==> src/rtl/demux_dispatcher.sv <==
// demux_dispatcher
//   Round-robin word dispatcher that feeds a 4-bit, 4-way demultiplexer.
//   Words arrive over a valid/ready handshake and are buffered in a DEPTH-word
//   FIFO. The head word is loaded into a registered output stage together with
//   a 2-bit channel select. The select rotates round-robin over the channels
//   enabled in ch_mask.
//
//   Optional feature: define DISPATCH_CNT_EN to add disp_cnt, an 8-bit wrapping
//   count of output transfers.
//
// Ports
//   clk, rst_n      clock (rising edge), asynchronous active-low reset
//   in_data/valid   input word and its valid strobe
//   in_ready        FIFO not full
//   ch_mask         channel enables (bit0=A .. bit3=D)
//   out_data/sel    registered word and channel select to the demux
//   out_valid       output stage holds a dispatched word
//   out_ready       downstream consumes the word this cycle
//   level           FIFO occupancy
//   disp_cnt        (DISPATCH_CNT_EN only) count of out_valid && out_ready
module demux_dispatcher #(
  parameter int unsigned DEPTH = 4
) (
  input  logic                       clk,
  input  logic                       rst_n,
  input  logic [3:0]                 in_data,
  input  logic                       in_valid,
  output logic                       in_ready,
  input  logic [3:0]                 ch_mask,
  output logic [3:0]                 out_data,
  output logic [1:0]                 out_sel,
  output logic                       out_valid,
  input  logic                       out_ready,
  output logic [$clog2(DEPTH):0]     level
`ifdef DISPATCH_CNT_EN
  ,
  output logic [7:0]                 disp_cnt
`endif
);

  localparam int unsigned AW = $clog2(DEPTH);
  localparam int unsigned LW = AW + 1;

  logic [3:0]    r_mem [DEPTH];
  logic [AW-1:0] r_wr_ptr;
  logic [AW-1:0] r_rd_ptr;
  logic [LW-1:0] r_level;
  logic [3:0]    r_out_data;
  logic [1:0]    r_out_sel;
  logic          r_out_valid;
  logic [1:0]    r_last;

  logic          w_full;
  logic          w_empty;
  logic          w_push;
  logic          w_load;
  logic [1:0]    w_grant;

  assign w_full   = (r_level == LW'(DEPTH));
  assign w_empty  = (r_level == '0);
  assign w_push   = in_valid && !w_full;
  assign w_load   = (!r_out_valid || out_ready) && !w_empty && (ch_mask != '0);

  assign in_ready  = !w_full;
  assign level     = r_level;
  assign out_data  = r_out_data;
  assign out_sel   = r_out_sel;
  assign out_valid = r_out_valid;

  // First enabled channel searching last+1 .. last+4 (mod 4); the last step
  // wraps back to last itself, so a lone enabled channel is granted again.
  always_comb begin
    logic       found;
    logic [1:0] idx;
    w_grant = r_last;
    found   = 1'b0;
    idx     = '0;
    for (int unsigned i = 1; i <= 4; i++) begin
      idx = r_last + 2'(i);
      if (!found && ch_mask[idx]) begin
        w_grant = idx;
        found   = 1'b1;
      end
    end
  end

  // Storage needs no reset: pointers and level reset, so stale words are
  // never read.
  always_ff @(posedge clk) begin
    if (w_push) begin
      r_mem[r_wr_ptr] <= in_data;
    end
  end

  always_ff @(posedge clk or negedge rst_n) begin
    if (!rst_n) begin
      r_wr_ptr <= '0;
      r_rd_ptr <= '0;
      r_level  <= '0;
    end else begin
      if (w_push) begin
        r_wr_ptr <= r_wr_ptr + 1'b1;
      end
      if (w_load) begin
        r_rd_ptr <= r_rd_ptr + 1'b1;
      end
      case ({w_push, w_load})
        2'b10:   r_level <= r_level + 1'b1;
        2'b01:   r_level <= r_level - 1'b1;
        default: r_level <= r_level;
      endcase
    end
  end

  always_ff @(posedge clk or negedge rst_n) begin
    if (!rst_n) begin
      r_out_data  <= '0;
      r_out_sel   <= '0;
      r_out_valid <= 1'b0;
      r_last      <= '1;
    end else if (w_load) begin
      r_out_data  <= r_mem[r_rd_ptr];
      r_out_sel   <= w_grant;
      r_out_valid <= 1'b1;
      r_last      <= w_grant;
    end else if (out_ready) begin
      r_out_valid <= 1'b0;
    end
  end

`ifdef DISPATCH_CNT_EN
  logic [7:0] r_disp_cnt;

  always_ff @(posedge clk or negedge rst_n) begin
    if (!rst_n) begin
      r_disp_cnt <= '0;
    end else if (r_out_valid && out_ready) begin
      r_disp_cnt <= r_disp_cnt + 1'b1;
    end
  end

  assign disp_cnt = r_disp_cnt;
`endif

endmodule

==> config.mk <==
export PLATFORM = ihp-sg13g2
export DESIGN_NAME = demux_dispatcher
export DESIGN_NICKNAME = d
export VERILOG_FILES = /design/src/rtl/demux_dispatcher.sv
export SDC_FILE = /design/constraint.sdc
export NUM_CORES = 1
export LEC_CHECK = 0
export BUFFER_PORTS_ARGS = -buffer_cell sg13g2_buf_2
export CAP_MARGIN = 20
export CORE_MARGIN = 18
export CORE_UTILIZATION = 51
export DETAILED_ROUTE_END_ITERATION = 16
export GPL_TIMING_DRIVEN = 0
export PLACE_DENSITY = 0.85
export SYNTH_ARGS = -nofsm -noshare
export SYNTH_HDL_FRONTEND = slang
export SYNTH_SLANG_ARGS = --single-unit
export TNS_END_PERCENT = 20
==> constraint.sdc <==
create_clock -name clk -period 1 [get_ports clk]
set_input_delay 0.3 -clock clk [delete_from_list [all_inputs] [get_ports clk]]
set_output_delay 0.3 -clock clk [all_outputs]
set_load 0.005 [all_outputs]
==> ihp-sg13g2_excerpts/config.mk <==
# From ihp-sg13g2/config.mk (excerpt)
# The design's config.mk overrides what is set with ?=.
export DONT_USE_CELLS += \
sg13g2_lgcp_1 \
sg13g2_sighold \
sg13g2_slgcp_1 \
sg13g2_dfrbp_2
export CORE_MARGIN ?= 17.5
export PLACE_DENSITY ?= 0.65
export MIN_ROUTING_LAYER    ?= Metal2
export MAX_ROUTING_LAYER    ?= Metal5
==> ihp-sg13g2_excerpts/tech.lef <==
# From ihp-sg13g2/lef/sg13g2_tech.lef (excerpt)
LAYER Metal2
  TYPE ROUTING ;
  DIRECTION VERTICAL ;
  PITCH 0.48 ;
  WIDTH 0.20 ;
END Metal2
LAYER Metal3
  TYPE ROUTING ;
  DIRECTION HORIZONTAL ;
  PITCH 0.42 ;
  WIDTH 0.20 ;
END Metal3
LAYER Metal4
  TYPE ROUTING ;
  DIRECTION VERTICAL ;
  PITCH 0.48 ;
  WIDTH 0.20 ;
END Metal4
LAYER Metal5
  TYPE ROUTING ;
  DIRECTION HORIZONTAL ;
  PITCH 0.42 ;
  WIDTH 0.20 ;
END Metal5
# From ihp-sg13g2/lef/sg13g2_stdcell.lef (excerpt)
SITE CoreSite
  CLASS CORE ;
  SIZE 0.48 BY 3.78 ;
END CoreSite
==> ihp-sg13g2_excerpts/setRC.tcl <==
# From ihp-sg13g2/setRC.tcl (excerpt)
# Resistance in kohm and capacitance in pF, per um of wire. Final timing uses extracted values instead.
set_layer_rc -layer Metal2 -resistance 2.53519E-03 -capacitance 1.69121E-04
set_layer_rc -layer Metal3 -resistance 1.54329E-03 -capacitance 1.82832E-04
set_layer_rc -layer Metal4 -resistance 6.31424E-04 -capacitance 1.66454E-04
set_layer_rc -layer Metal5 -resistance 6.84051E-04 -capacitance 8.57431E-05
set_wire_rc -signal -resistance 2.07259E-03 -capacitance 1.73072E-04
set_wire_rc -clock -resistance 2.48603E-03 -capacitance 1.44812E-04
==> ihp-sg13g2_excerpts/cells.lib <==
/* An excerpt, not the whole library; the values are those that the flow read. It holds, for a
   selection of cell families, the type with the most total area after synthesis of the first run.
   It also covers part of the worst setup path after layout of the first run. Delay tables are given
   for some arcs of that path, cut to the rows and columns near its slews and loads. Everything else
   is left out. */
/* ihp-sg13g2/lib/sg13g2_stdcell_typ_1p20V_25C.lib */
library (sg13g2_stdcell_typ_1p20V_25C) {
  delay_model : table_lookup;
  capacitive_load_unit (1,pf);
  leakage_power_unit : "1pW";
  time_unit : "1ns";
  voltage_unit : "1V";
  input_threshold_pct_fall : 50;
  input_threshold_pct_rise : 50;
  nom_temperature : 25;
  nom_voltage : 1.2;
  output_threshold_pct_fall : 50;
  output_threshold_pct_rise : 50;
  slew_lower_threshold_pct_fall : 20;
  slew_lower_threshold_pct_rise : 20;
  slew_upper_threshold_pct_fall : 80;
  slew_upper_threshold_pct_rise : 80;
  operating_conditions (sg13g2_stdcell_typ_1p20V_25C) {
    process : 1;
    temperature : 25;
    voltage : 1.2;
  }
  lu_table_template (TIMING_DELAY_7x7ds1) {
    variable_1 : input_net_transition;
    variable_2 : total_output_net_capacitance;
  }
  cell (sg13g2_buf_2) {
    area : 9.072;
    pin (X) {
      direction : "output";
      function : "A";
      timing () {
        related_pin : "A";
        timing_sense : positive_unate;
        timing_type : combinational;
        cell_fall (TIMING_DELAY_7x7ds1) {
          index_1 ("0.174, 0.3294");
          index_2 ("0.001, 0.0468, 0.078");
          values ( \
            "0.121182, 0.185907, 0.221283", \
            "0.154834, 0.224317, 0.259635" \
          );
        }
      }
    }
    pin (A) {
      direction : "input";
      capacitance : 0.00261926;
      rise_capacitance : 0.002663;
      fall_capacitance : 0.00257552;
    }
  }
  cell (sg13g2_dfrbpq_1) {
    area : 48.9888;
    cell_leakage_power : 510.516;
    pin (Q) {
      direction : "output";
      function : "IQ";
    }
    pin (CLK) {
      direction : "input";
      capacitance : 0.00276968;
      rise_capacitance : 0.00296935;
      fall_capacitance : 0.00253673;
    }
    pin (D) {
      direction : "input";
      capacitance : 0.00141962;
      rise_capacitance : 0.00140953;
      fall_capacitance : 0.00142972;
    }
    pin (RESET_B) {
      direction : "input";
      capacitance : 0.00508666;
      rise_capacitance : 0.00509659;
      fall_capacitance : 0.00507838;
    }
    ff (IQ,IQN) {
      clear : "RESET_B'";
      clocked_on : "CLK";
      next_state : "D";
    }
  }
  cell (sg13g2_dfrbpq_2) {
    area : 50.8032;
    pin (Q) {
      direction : "output";
      function : "IQ";
      timing () {
        related_pin : "CLK";
        timing_sense : non_unate;
        timing_type : rising_edge;
        cell_fall (TIMING_DELAY_7x7ds1) {
          index_1 ("0.0186, 0.0966, 0.174");
          index_2 ("0.001, 0.0468");
          values ( \
            "0.166796, 0.229169", \
            "0.204373, 0.266674", \
            "0.229688, 0.291984" \
          );
        }
      }
    }
    pin (CLK) {
      direction : "input";
      capacitance : 0.00277906;
      rise_capacitance : 0.00297907;
      fall_capacitance : 0.00254571;
    }
    pin (D) {
      direction : "input";
      capacitance : 0.00142328;
      rise_capacitance : 0.00141333;
      fall_capacitance : 0.00143324;
    }
    pin (RESET_B) {
      direction : "input";
      capacitance : 0.00513072;
      rise_capacitance : 0.00514108;
      fall_capacitance : 0.00512209;
    }
    ff (IQ,IQN) {
      clear : "RESET_B'";
      clocked_on : "CLK";
      next_state : "D";
    }
  }
  cell (sg13g2_inv_4) {
    area : 10.8864;
    pin (Y) {
      direction : "output";
      function : "!(A)";
      timing () {
        related_pin : "A";
        timing_sense : negative_unate;
        timing_type : combinational;
        cell_rise (TIMING_DELAY_7x7ds1) {
          index_1 ("0.0186, 0.0966, 0.174");
          index_2 ("0.001, 0.0936, 0.156");
          values ( \
            "0.01671, 0.0844096, 0.127816", \
            "0.031066, 0.126824, 0.17191", \
            "0.0379709, 0.16034, 0.210845" \
          );
        }
      }
    }
    pin (A) {
      direction : "input";
      capacitance : 0.0112211;
      rise_capacitance : 0.0114223;
      fall_capacitance : 0.0110198;
    }
  }
  cell (sg13g2_mux2_1) {
    area : 18.144;
    cell_leakage_power : 246.339;
    pin (X) {
      direction : "output";
      function : "(!S*A0)+(S*A1)";
    }
    pin (A0) {
      direction : "input";
      capacitance : 0.00278055;
      rise_capacitance : 0.00282301;
      fall_capacitance : 0.00273808;
    }
    pin (A1) {
      direction : "input";
      capacitance : 0.00288461;
      rise_capacitance : 0.0029269;
      fall_capacitance : 0.00284232;
    }
    pin (S) {
      direction : "input";
      capacitance : 0.00505031;
      rise_capacitance : 0.00509659;
      fall_capacitance : 0.00500403;
    }
  }
  cell (sg13g2_nand2b_1) {
    area : 9.072;
    cell_leakage_power : 128.618;
    pin (Y) {
      direction : "output";
      function : "!(!A_N*B)";
    }
    pin (A_N) {
      direction : "input";
      capacitance : 0.00224218;
      rise_capacitance : 0.0022721;
      fall_capacitance : 0.00221226;
    }
    pin (B) {
      direction : "input";
      capacitance : 0.00302537;
      rise_capacitance : 0.00314371;
      fall_capacitance : 0.00290704;
    }
  }
  cell (sg13g2_nand3b_1) {
    area : 12.7008;
    pin (Y) {
      direction : "output";
      function : "!(!A_N*B*C)";
      timing () {
        related_pin : "C";
        timing_sense : negative_unate;
        timing_type : combinational;
        cell_fall (TIMING_DELAY_7x7ds1) {
          index_1 ("0.0186, 0.0966");
          index_2 ("0.001, 0.0234");
          values ( \
            "0.0602347, 0.196311", \
            "0.0852217, 0.226951" \
          );
        }
      }
    }
    pin (A_N) {
      direction : "input";
      capacitance : 0.00222256;
      rise_capacitance : 0.00225252;
      fall_capacitance : 0.00219259;
    }
    pin (B) {
      direction : "input";
      capacitance : 0.00297309;
      rise_capacitance : 0.00307879;
      fall_capacitance : 0.00286738;
    }
    pin (C) {
      direction : "input";
      capacitance : 0.00298984;
      rise_capacitance : 0.00311115;
      fall_capacitance : 0.00286853;
    }
  }
}
### After elaboration in Yosys (flattened, before gate mapping)

Memory sizes are Yosys's and may differ from the RTL's. A register that Yosys moved wholly into a read port is not among the register bits.
Index checks and enable logic that the tools add are counted.

* register bits after elaboration: 12
* RAM bits: 16
* bits of input ports: 12
* word-level logic and storage cells: 59
* memories: 1

Memories
* r_mem: depth 4, bits a word 4, read ports 1, clocked after memory_dff 1, write ports 1, line 44 `logic [3:0] r_mem [DEPTH];`

* $add $sub $neg: 7
* magnitude comparators: 4
* equality and inequality tests: 3
* muxes and demuxes: 20
* reductions and logical operators: 18

Operators by type and width (number)
* 2-bit by 3-bit less-than comparator with 1-bit output (second input constant): 4
* 1-bit two-way mux: 11
* 1-bit binary-select mux with 2-bit select: 4
* 2-bit two-way mux: 4
* 1-bit logical NOT: 7
* 2-bit by 1-bit adder with 2-bit output (second input constant): 3
* 1-bit logical AND: 6
* 3-bit case mux with 2 select lines: 1
* 2-bit adder (second input constant): 2
* 2-bit nonzero test: 2
* 4-bit nonzero test: 1
* 3-bit by 1-bit adder with 3-bit output (second input constant): 1
* 3-bit == test (second input constant): 1
* 3-bit logical NOT: 1
* 3-bit by 1-bit subtractor with 3-bit output (second input constant): 1
* 2-bit by 1-bit == test with 1-bit output (second input constant): 1
* 2-bit == test (second input constant): 1
* 1-bit logical OR: 1

### Logic depth before layout (Yosys ltp)

Gate-level depths: netlist of the first run.

* depth after elaboration: 13
* mapped depth: 7
* gate-level depth less buffers: 5

### Least setup slack after synthesis of the first run

OpenSTA, ideal clock, no wires.

* kind: input to register
* start point: input ch_mask[1]
* end point: register r_level[1], in the netlist level[1]
* setup time: 119 ps
* arrival time: 941 ps
* required time: 881 ps
* slack: -60 ps
* cell stages on the path: 6
* buffers on the path: 1
* cell sequence: nor4_2 -> nand2b_1 -> buf_8 -> nand3_1 -> and3_1 -> a21o_1

* longest elaborated chain between the ends: 4

RTL lines
* from (decl): line 29 `input logic [3:0] ch_mask,`
* 4-bit nonzero test *: line 62 `assign w_load = (!r_out_valid || out_ready) && !w_empty && (ch_mask != '0);`
* 1-bit logical AND *: line 62
* 2-bit by 1-bit == test with 1-bit output / 2-bit == test (equally long branches): line 107 `case ({w_push, w_load})`
* 3-bit case mux with 2 select lines / 2-bit nonzero test (equally long branches)
* to (signal assigned): line 108 `2'b10: r_level <= r_level + 1'b1;`
* to (signal assigned): line 109 `2'b01: r_level <= r_level - 1'b1;`
* to (signal assigned): line 110 `default: r_level <= r_level;`
* to (decl): line 47 `logic [LW-1:0] r_level;`

Mark *: on every way between the ends. The rest lies on a longest branch, timed or not.
A chain may end at the register's enable or synchronous reset.

### Worst setup path in the final report of the first run

* start point: register r_level[1], in the netlist level[1]
* end point: output in_ready

* longest elaborated chain between the ends: 2

RTL lines
* 3-bit == test: line 59 `assign w_full = (r_level == LW'(DEPTH));`
* 1-bit logical NOT: line 64 `assign in_ready = !w_full;`
* to (decl): line 28 `output logic in_ready,`

No other way between the ends.

### Cells and area after synthesis of the first run, for the excerpt's cell types

Cells by type
* dfrbpq_1: number 32, total area 1567.6 µm²
* mux2_1: number 21, total area 381.0 µm²
* nand2b_1: number 9, total area 81.6 µm²
* nand3b_1: number 2, total area 25.4 µm²
* buf_2: number 2, total area 18.1 µm²
* types not in the excerpt (28): number 68, total area 836.4 µm²
* total: number 134, total area 2910.3 µm²

### Slew, load and delay along the final worst setup path of the first run

With extracted wires. A load is pins plus wire; the timer also models wire resistance, so a delay can differ from the table's value at that load.

* kind: register to output
* clock arrival at the launching flip-flop: 0.2145 ns

Arcs
* dfrbpq_2: timing arc CLK->Q, transitions rise->fall, wire delay to the input 0.0000 ns, input transition 0.0420 ns, output load 0.0296 pF, arc delay 0.2165 ns, arrival at the output 0.4309 ns
* inv_4: timing arc A->Y, transitions fall->rise, wire delay to the input 0.0008 ns, input transition 0.0579 ns, output load 0.0176 pF, arc delay 0.0385 ns, arrival at the output 0.4702 ns
* nand3b_1: timing arc C->Y, transitions rise->fall, wire delay to the input 0.0004 ns, input transition 0.0312 ns, output load 0.0200 pF, arc delay 0.1804 ns, arrival at the output 0.6510 ns
* buf_2: timing arc A->X, transitions fall->fall, wire delay to the input 0.0002 ns, input transition 0.1869 ns, output load 0.0079 pF, arc delay 0.1337 ns, arrival at the output 0.7849 ns

* arrival time: 0.7850 ns
* required time: 0.7000 ns
* slack: -0.0850 ns

==> flow_summary.toml, run 1 <==
[critical_path]
arrival_ns = 0.78
path_class = "register to primary output"
worst_setup_path_end_kind = "primary output"
path_max_fanout = 5
cp.required_ns = 0.70
crit_path_start_kind = "register"

[global_routing]
antenna_found_initial = 0
grt.overflow.total = 0
grt_max_degree = 9
grt_pass1_vias = 1257
grtUsageTotal = 0.0616
grt_pass1_wl_um = 8320

[floorplanning]
die_h_um = 112
dieArea_sq_um = 12400
fp.coreArea_sq_um = 5380
rows = 19
num_tap_cells = 0
initial_utilization = 0.541
num_io_pins = 23
die_w_um = 112

[final_layout]
diodes = 0
nNetsFinal = 220
drive_above_1_share = 0.282
area_delta_synth_final_pct = 27.3
layout.cells.non_filler = 206
final_util = 0.689

[timing]
finalSetupViolCount = 21
post-route-min-period_ns = 1.08
drv_slew = 0
rsz0062_at_grt = "yes"
tightest_slew_ns = 0.262
fin_crit_sh = 1.08
slew_headroom = 0.895
hold_slack_ns = 0.254
tns_ns = -0.958
drv_fanout = 0
hold_violations = 0
skew_ns = 0.00744
worst_slack_ns = -0.0850
max_clock_freq_mhz = 922

[cts]
cts_sinks = 32
root_buffer = "buf_4"
clkTransAtPathRegs_ns = 0.04
tritoncts = "built"
insertion_delay_ns = 0.22
clock_path_buffers = 2
cts_hold_buf = 0
numCtsBuffers = 9
h-tree-depth = 3

[hold_path]
min_path_type = "input port to async pin"

[route]
vias = 1223
drc = 0
wl_um = 5130
drt.antenna.violating_nets = 0
avgViaCountPerCell = 5.94
firstDrtPassIters = 4
drt_iter0_markers = 104
wire_per_inst_um = 24.9

[placed_design]
placement.io_buffers = 22
place_congestion = 0.448
numPlacedInstances = 179
dpl.hpwl_um = 3450

[synth]
yosys-top-cells-count = "dfrbpq_1, mux2_1, nand2b_1, a21oi_1, o21ai_1"
synth_area_leaders = "dfrbpq_1, mux2_1, mux4_1"
yosysMostFrequentCell = "dfrbpq_1"
synth_ff_type = "dfrbpq_1"
ys_warn_count = 1
synth_seq_cells = 32
ys_types = 33
netlist_area_sq_um = 2910
yosysSeqAreaShare = 0.539
synth_cells = 134
avgSynthCellArea_sq_um = 21.7
synth_top_cell_area_share = 0.539
synth_top_area_cell = "dfrbpq_1"

[power_and_ir_drop]
ir_drop_mv = 7.22
p_leak_nw = 136
finalPower_mw = 5.31
power_density_nw_per_um2 = 1430

[status]
violations = "setup timing"
status = "complete, but fails checks"

[flow_run]
max_cap_viol_count = 0
final cells by class:
type / instances / area [sq um]
Clock buffer: 9 / 131
Tie cell: 16 / 116
Fill cell: 227 / 1670
Inverter: 4 / 29.0
Buffer: 4 / 68.9
Sequential cell: 32 / 1580
Timing Repair Buffer: 50 / 537
Multi-Input combinational cell: 91 / 1250
flip-flops by register name (all words and copies together), names as in the netlist:
signal,count
level,3
out_data,4
out_sel,2
out_valid,1
r_last,2
r_mem,16
r_rd_ptr,2
r_wr_ptr,2
kinds of logic (layout without fill, tap and decap cells):
family,after synthesis,count (layout),synth area share
XOR/XNOR,7,7,0.0349
AO/OA/AOI/OAI,20,20,0.0704
flip-flops,32,32,0.539
other,1,16,0.00249
buffers and inverters,10,67,0.0343
AND/OR/NAND/NOR,39,39,0.136
multiplexers,25,25,0.183
per-layer routing:
metal	routed length (um)	up-vias	GRT usage
Metal3	1920	27	0.0800
Metal1	-	636	-
Metal2	3080	560	0.179
Metal4	123	0	0
Metal5	0	-	0
what timing repair did:
action	CTS	global route
pin swaps	7	7
setup buffers	17	6
endpoints found under the setup margin	30	31
resized for setup	24	9
layout by cell type (no fill, tap or decap), types with 3 or more instances in the layout:
cell type and instances:
dfrbpq_1 27, nand2b_1 8, buf_4 12, buf_8 7, o21ai_1 7, xnor2_1 5, nor3_1 3, mux2_1 21
nand2_1 5, dfrbpq_2 5, nand3_1 3, buf_1 21, nor2_1 3, mux4_1 4, a21o_1 3, tiehi 16
a21oi_1 6, buf_2 22
critical path, stage by stage (launching register included):
cell and delay, ns:
dfrbpq_2 0.22, inv_4 0.04, nand3b_1 0.18, buf_2 0.13
worst paths after layout:
kind / start / endpoint / slack [ns] / depth (start not counted)
worst max-delay path: level[1] / in_ready / -0.08 / 3
worst max register to register: level[1] / r_mem[2][3] / -0.07 / 6
worst min-delay path: rst_n / r_rd_ptr[1] / 0.25 / 1
min in group clk: in_data[1] / r_mem[1][1] / 0.30 / 2
worst min register to register: r_last[1] / r_last[1] / 0.30 / 2
max in group asynchronous: rst_n / r_wr_ptr[1] / 0.19 / 3
through the flow:
stage,worst slack [ns],cell area [sq um]
finish,-0.0850,3710
CTS,-0.0982,3670
global route,-0.137,3710
detailed placement,-0.542,3280
floorplan,-0.0595,3020
global placement,-0.200,3220
power by group:
part,switching [mW],internal (mW)
Clock,0.305,0.329
Sequential,0.277,2.63
Combinational,0.646,1.13
Power figures use the tool's default switching activity.
==> inputs of run 2 (changes only) <==
Settings changed: CELL_PAD_IN_SITES_DETAIL_PLACEMENT set to 0, CELL_PAD_IN_SITES_GLOBAL_PLACEMENT set to 1, CORE_UTILIZATION 51 to 43.
==> run 2 against run 1 <==
  * The flow still finishes with violations (setup timing)
  * Combinational power up 11%
  * Clock skew down 0.0050 ns
  * Flip-flop and latch count unchanged
  * Maximum frequency up 3.8%
  * Critical path depth up 4
  * Final area up 1.1%
  * Critical path type is now register to register
  * Highest routed layer unchanged
==> flow_summary.toml, run 2 (synthesized netlist as in run 1, its figures left out) <==
[critical_path]
path_class = "register to register"
critPathLaunch = "level[0]"
crit_slowest_cell = "dfrbpq_2"
r2r_start = "level[0]"
worst_setup_path_end_kind = "register"
cp-endpoint = "r_mem[1][2]"
crit_path_start_kind = "register"
r2r-end = "r_mem[1][2]"
crit_top_cell = "buf_8"
arrival_ns = 1.14
cp.required_ns = 1.10
cp_cell_sequence = "buf_8 -> nand3b_1 -> buf_2 -> nand3_1 -> nor2_2 -> buf_8 -> mux2_1"
crit_buf_inv = 3
worst_r2r_path_depth = 7
path_depth = 7
cp_top_family = "simple AND/OR/NAND/NOR gates"
path_max_fanout = 5
slowest_delay_ns = 0.20
r2r_setup_slack_ns = -0.04

[cts]
clock_path_buffers = 2
h-tree-depth = 3
cts_hold_buf = 0
root_buffer = "buf_4"
tritoncts = "built"
numCtsBuffers = 9
insertion_delay_ns = 0.22
cts_sinks = 32
clkTransAtPathRegs_ns = 0.04

[floorplanning]
rows = 21
num_tap_cells = 0
fp.coreArea_sq_um = 6480
die_w_um = 118
num_io_pins = 23
die_h_um = 118
initial_utilization = 0.449
dieArea_sq_um = 14000

[hold_path]
min_path_type = "input port to async pin"

[placed_design]
dpl.hpwl_um = 3550
numPlacedInstances = 179
placement.io_buffers = 22
place_congestion = 0.452

[timing]
worst_slack_ns = -0.0449
max_clock_freq_mhz = 957
skew_ns = 0.00246
post-route-min-period_ns = 1.04
slew_headroom = 0.895
tightest_slew_ns = 0.264
finalSetupViolCount = 14
tns_ns = -0.353
fin_crit_sh = 1.04
drv_slew = 0
rsz0062_at_grt = "yes"
hold_violations = 0
drv_fanout = 0

[route]
firstDrtPassIters = 4
wl_um = 5100
wire_per_inst_um = 24.3
drt.antenna.violating_nets = 0
avgViaCountPerCell = 5.86
vias = 1231
drt_iter0_markers = 48
drc = 0

[final_layout]
area_delta_synth_final_pct = 28.7
top_register = "r_mem"
layout.cells.non_filler = 210
drive_above_1_share = 0.286
layout_commonest_cell = "dfrbpq_1"
diodes = 0
layout_common_cells = "dfrbpq_1, buf_2, buf_1, mux2_1, tiehi"
n_fill_cell = 339
nNetsFinal = 224
largest_register_ff_count = 16

[global_routing]
grt_pass1_wl_um = 7800
grt.overflow.total = 0
grtUsageTotal = 0.0525
antenna_found_initial = 0
grt_pass1_vias = 1238
grt_max_degree = 9

[power_and_ir_drop]
p_leak_nw = 197
pwr-share-comb = 0.362
pwr-share-seq = 0.527
p_clk_frac = 0.111
power_switching_mw = 1.24
finalPower_mw = 5.46
p_int_mw = 4.22
switching_share = 0.227
ir_drop_mv = 6.58
power_density_nw_per_um2 = 1460

[status]
violations = "setup timing"
status = "complete, but fails checks"

[flow_run]
max_cap_viol_count = 0
==> run 2: cell count changes in the layout (fill, tap and decap cells not counted) <==
cell	delta
nand2_2	+1
a21oi_2	-1
buf_8	+1
dfrbpq_1	+2
buf_2	+3
inv_4	-1
nand2_1	-1
a21oi_1	+1
inv_2	+1
dfrbpq_2	-2
==> run 2: worst min-delay path by stage <==
stage	from	slack (ns)	endpoint	depth (start not counted)
floorplan	r_wr_ptr[0]	0.28	r_wr_ptr[0]	1
global placement	out_valid	0.29	out_valid	2
detailed placement	r_last[1]	0.29	r_last[1]	2
CTS	rst_n	0.27	out_sel[1]	1
global route	rst_n	0.25	out_sel[1]	1
finish	rst_n	0.27	out_sel[1]	1
==> run 2: power by group through the flow <==
stage	sequential, mW	combinational [mW]	clock [mW]
after global routing	2.93	2.15	0.687
after detailed placement	2.88	1.55	0
after CTS	2.88	1.80	0.636
final	2.88	1.97	0.608
after floorplan	2.83	1.13	0
after global placement	2.90	1.43	0
==> run 2: final cells by class <==
type / instances / area, sq um / area share
Sequential cell: 32 / 1570 / 0.420
Multi-Input combinational cell: 91 / 1240 / 0.332
Timing Repair Buffer: 53 / 579 / 0.154
Clock buffer: 9 / 131 / 0.0349
Tie cell: 16 / 116 / 0.0310
Buffer: 5 / 78.0 / 0.0208
Inverter: 4 / 25.4 / 0.00678
==> run 2: worst register-to-register path, stage by stage (launching register included) <==
cell	delay, ns
dfrbpq_2	0.20
buf_8	0.08
nand3b_1	0.07
buf_2	0.10
nand3_1	0.13
nor2_2	0.10
buf_8	0.09
mux2_1	0.16
==> run 2: repair_timing <==
| item | 4_1_cts | 5_1_grt |
|---|---|---|
| pin swaps | 6 | 5 |
| resized for setup | 21 | 6 |
| setup buffers | 7 | 16 |
| cloned | 0 | 0 |
| setup endpoints to repair | 30 | 30 |
==> run 2: per-stage QoR <==
stage | cell area, sq um | utilization | hold WS [ns] | worst slack (ns)
floorplan | 3020 | - | 0.276 | -0.0595
global placement | 3220 | 0.497 | 0.292 | -0.202
detailed placement | 3280 | 0.506 | 0.291 | -0.537
CTS | 3570 | 0.552 | 0.266 | -0.0896
global route | 3750 | 0.578 | 0.251 | -0.0892
finish | 3750 | 0.578 | 0.272 | -0.0449
==> run 2: metal layers <==
layer / wire [um] / track usage / up-vias
Metal1: - / - / 645
Metal2: 2900 / 0.138 / 560
Metal3: 2060 / 0.0794 / 26
Metal4: 144 / 0 / 0
Metal5: 0 / 0 / -
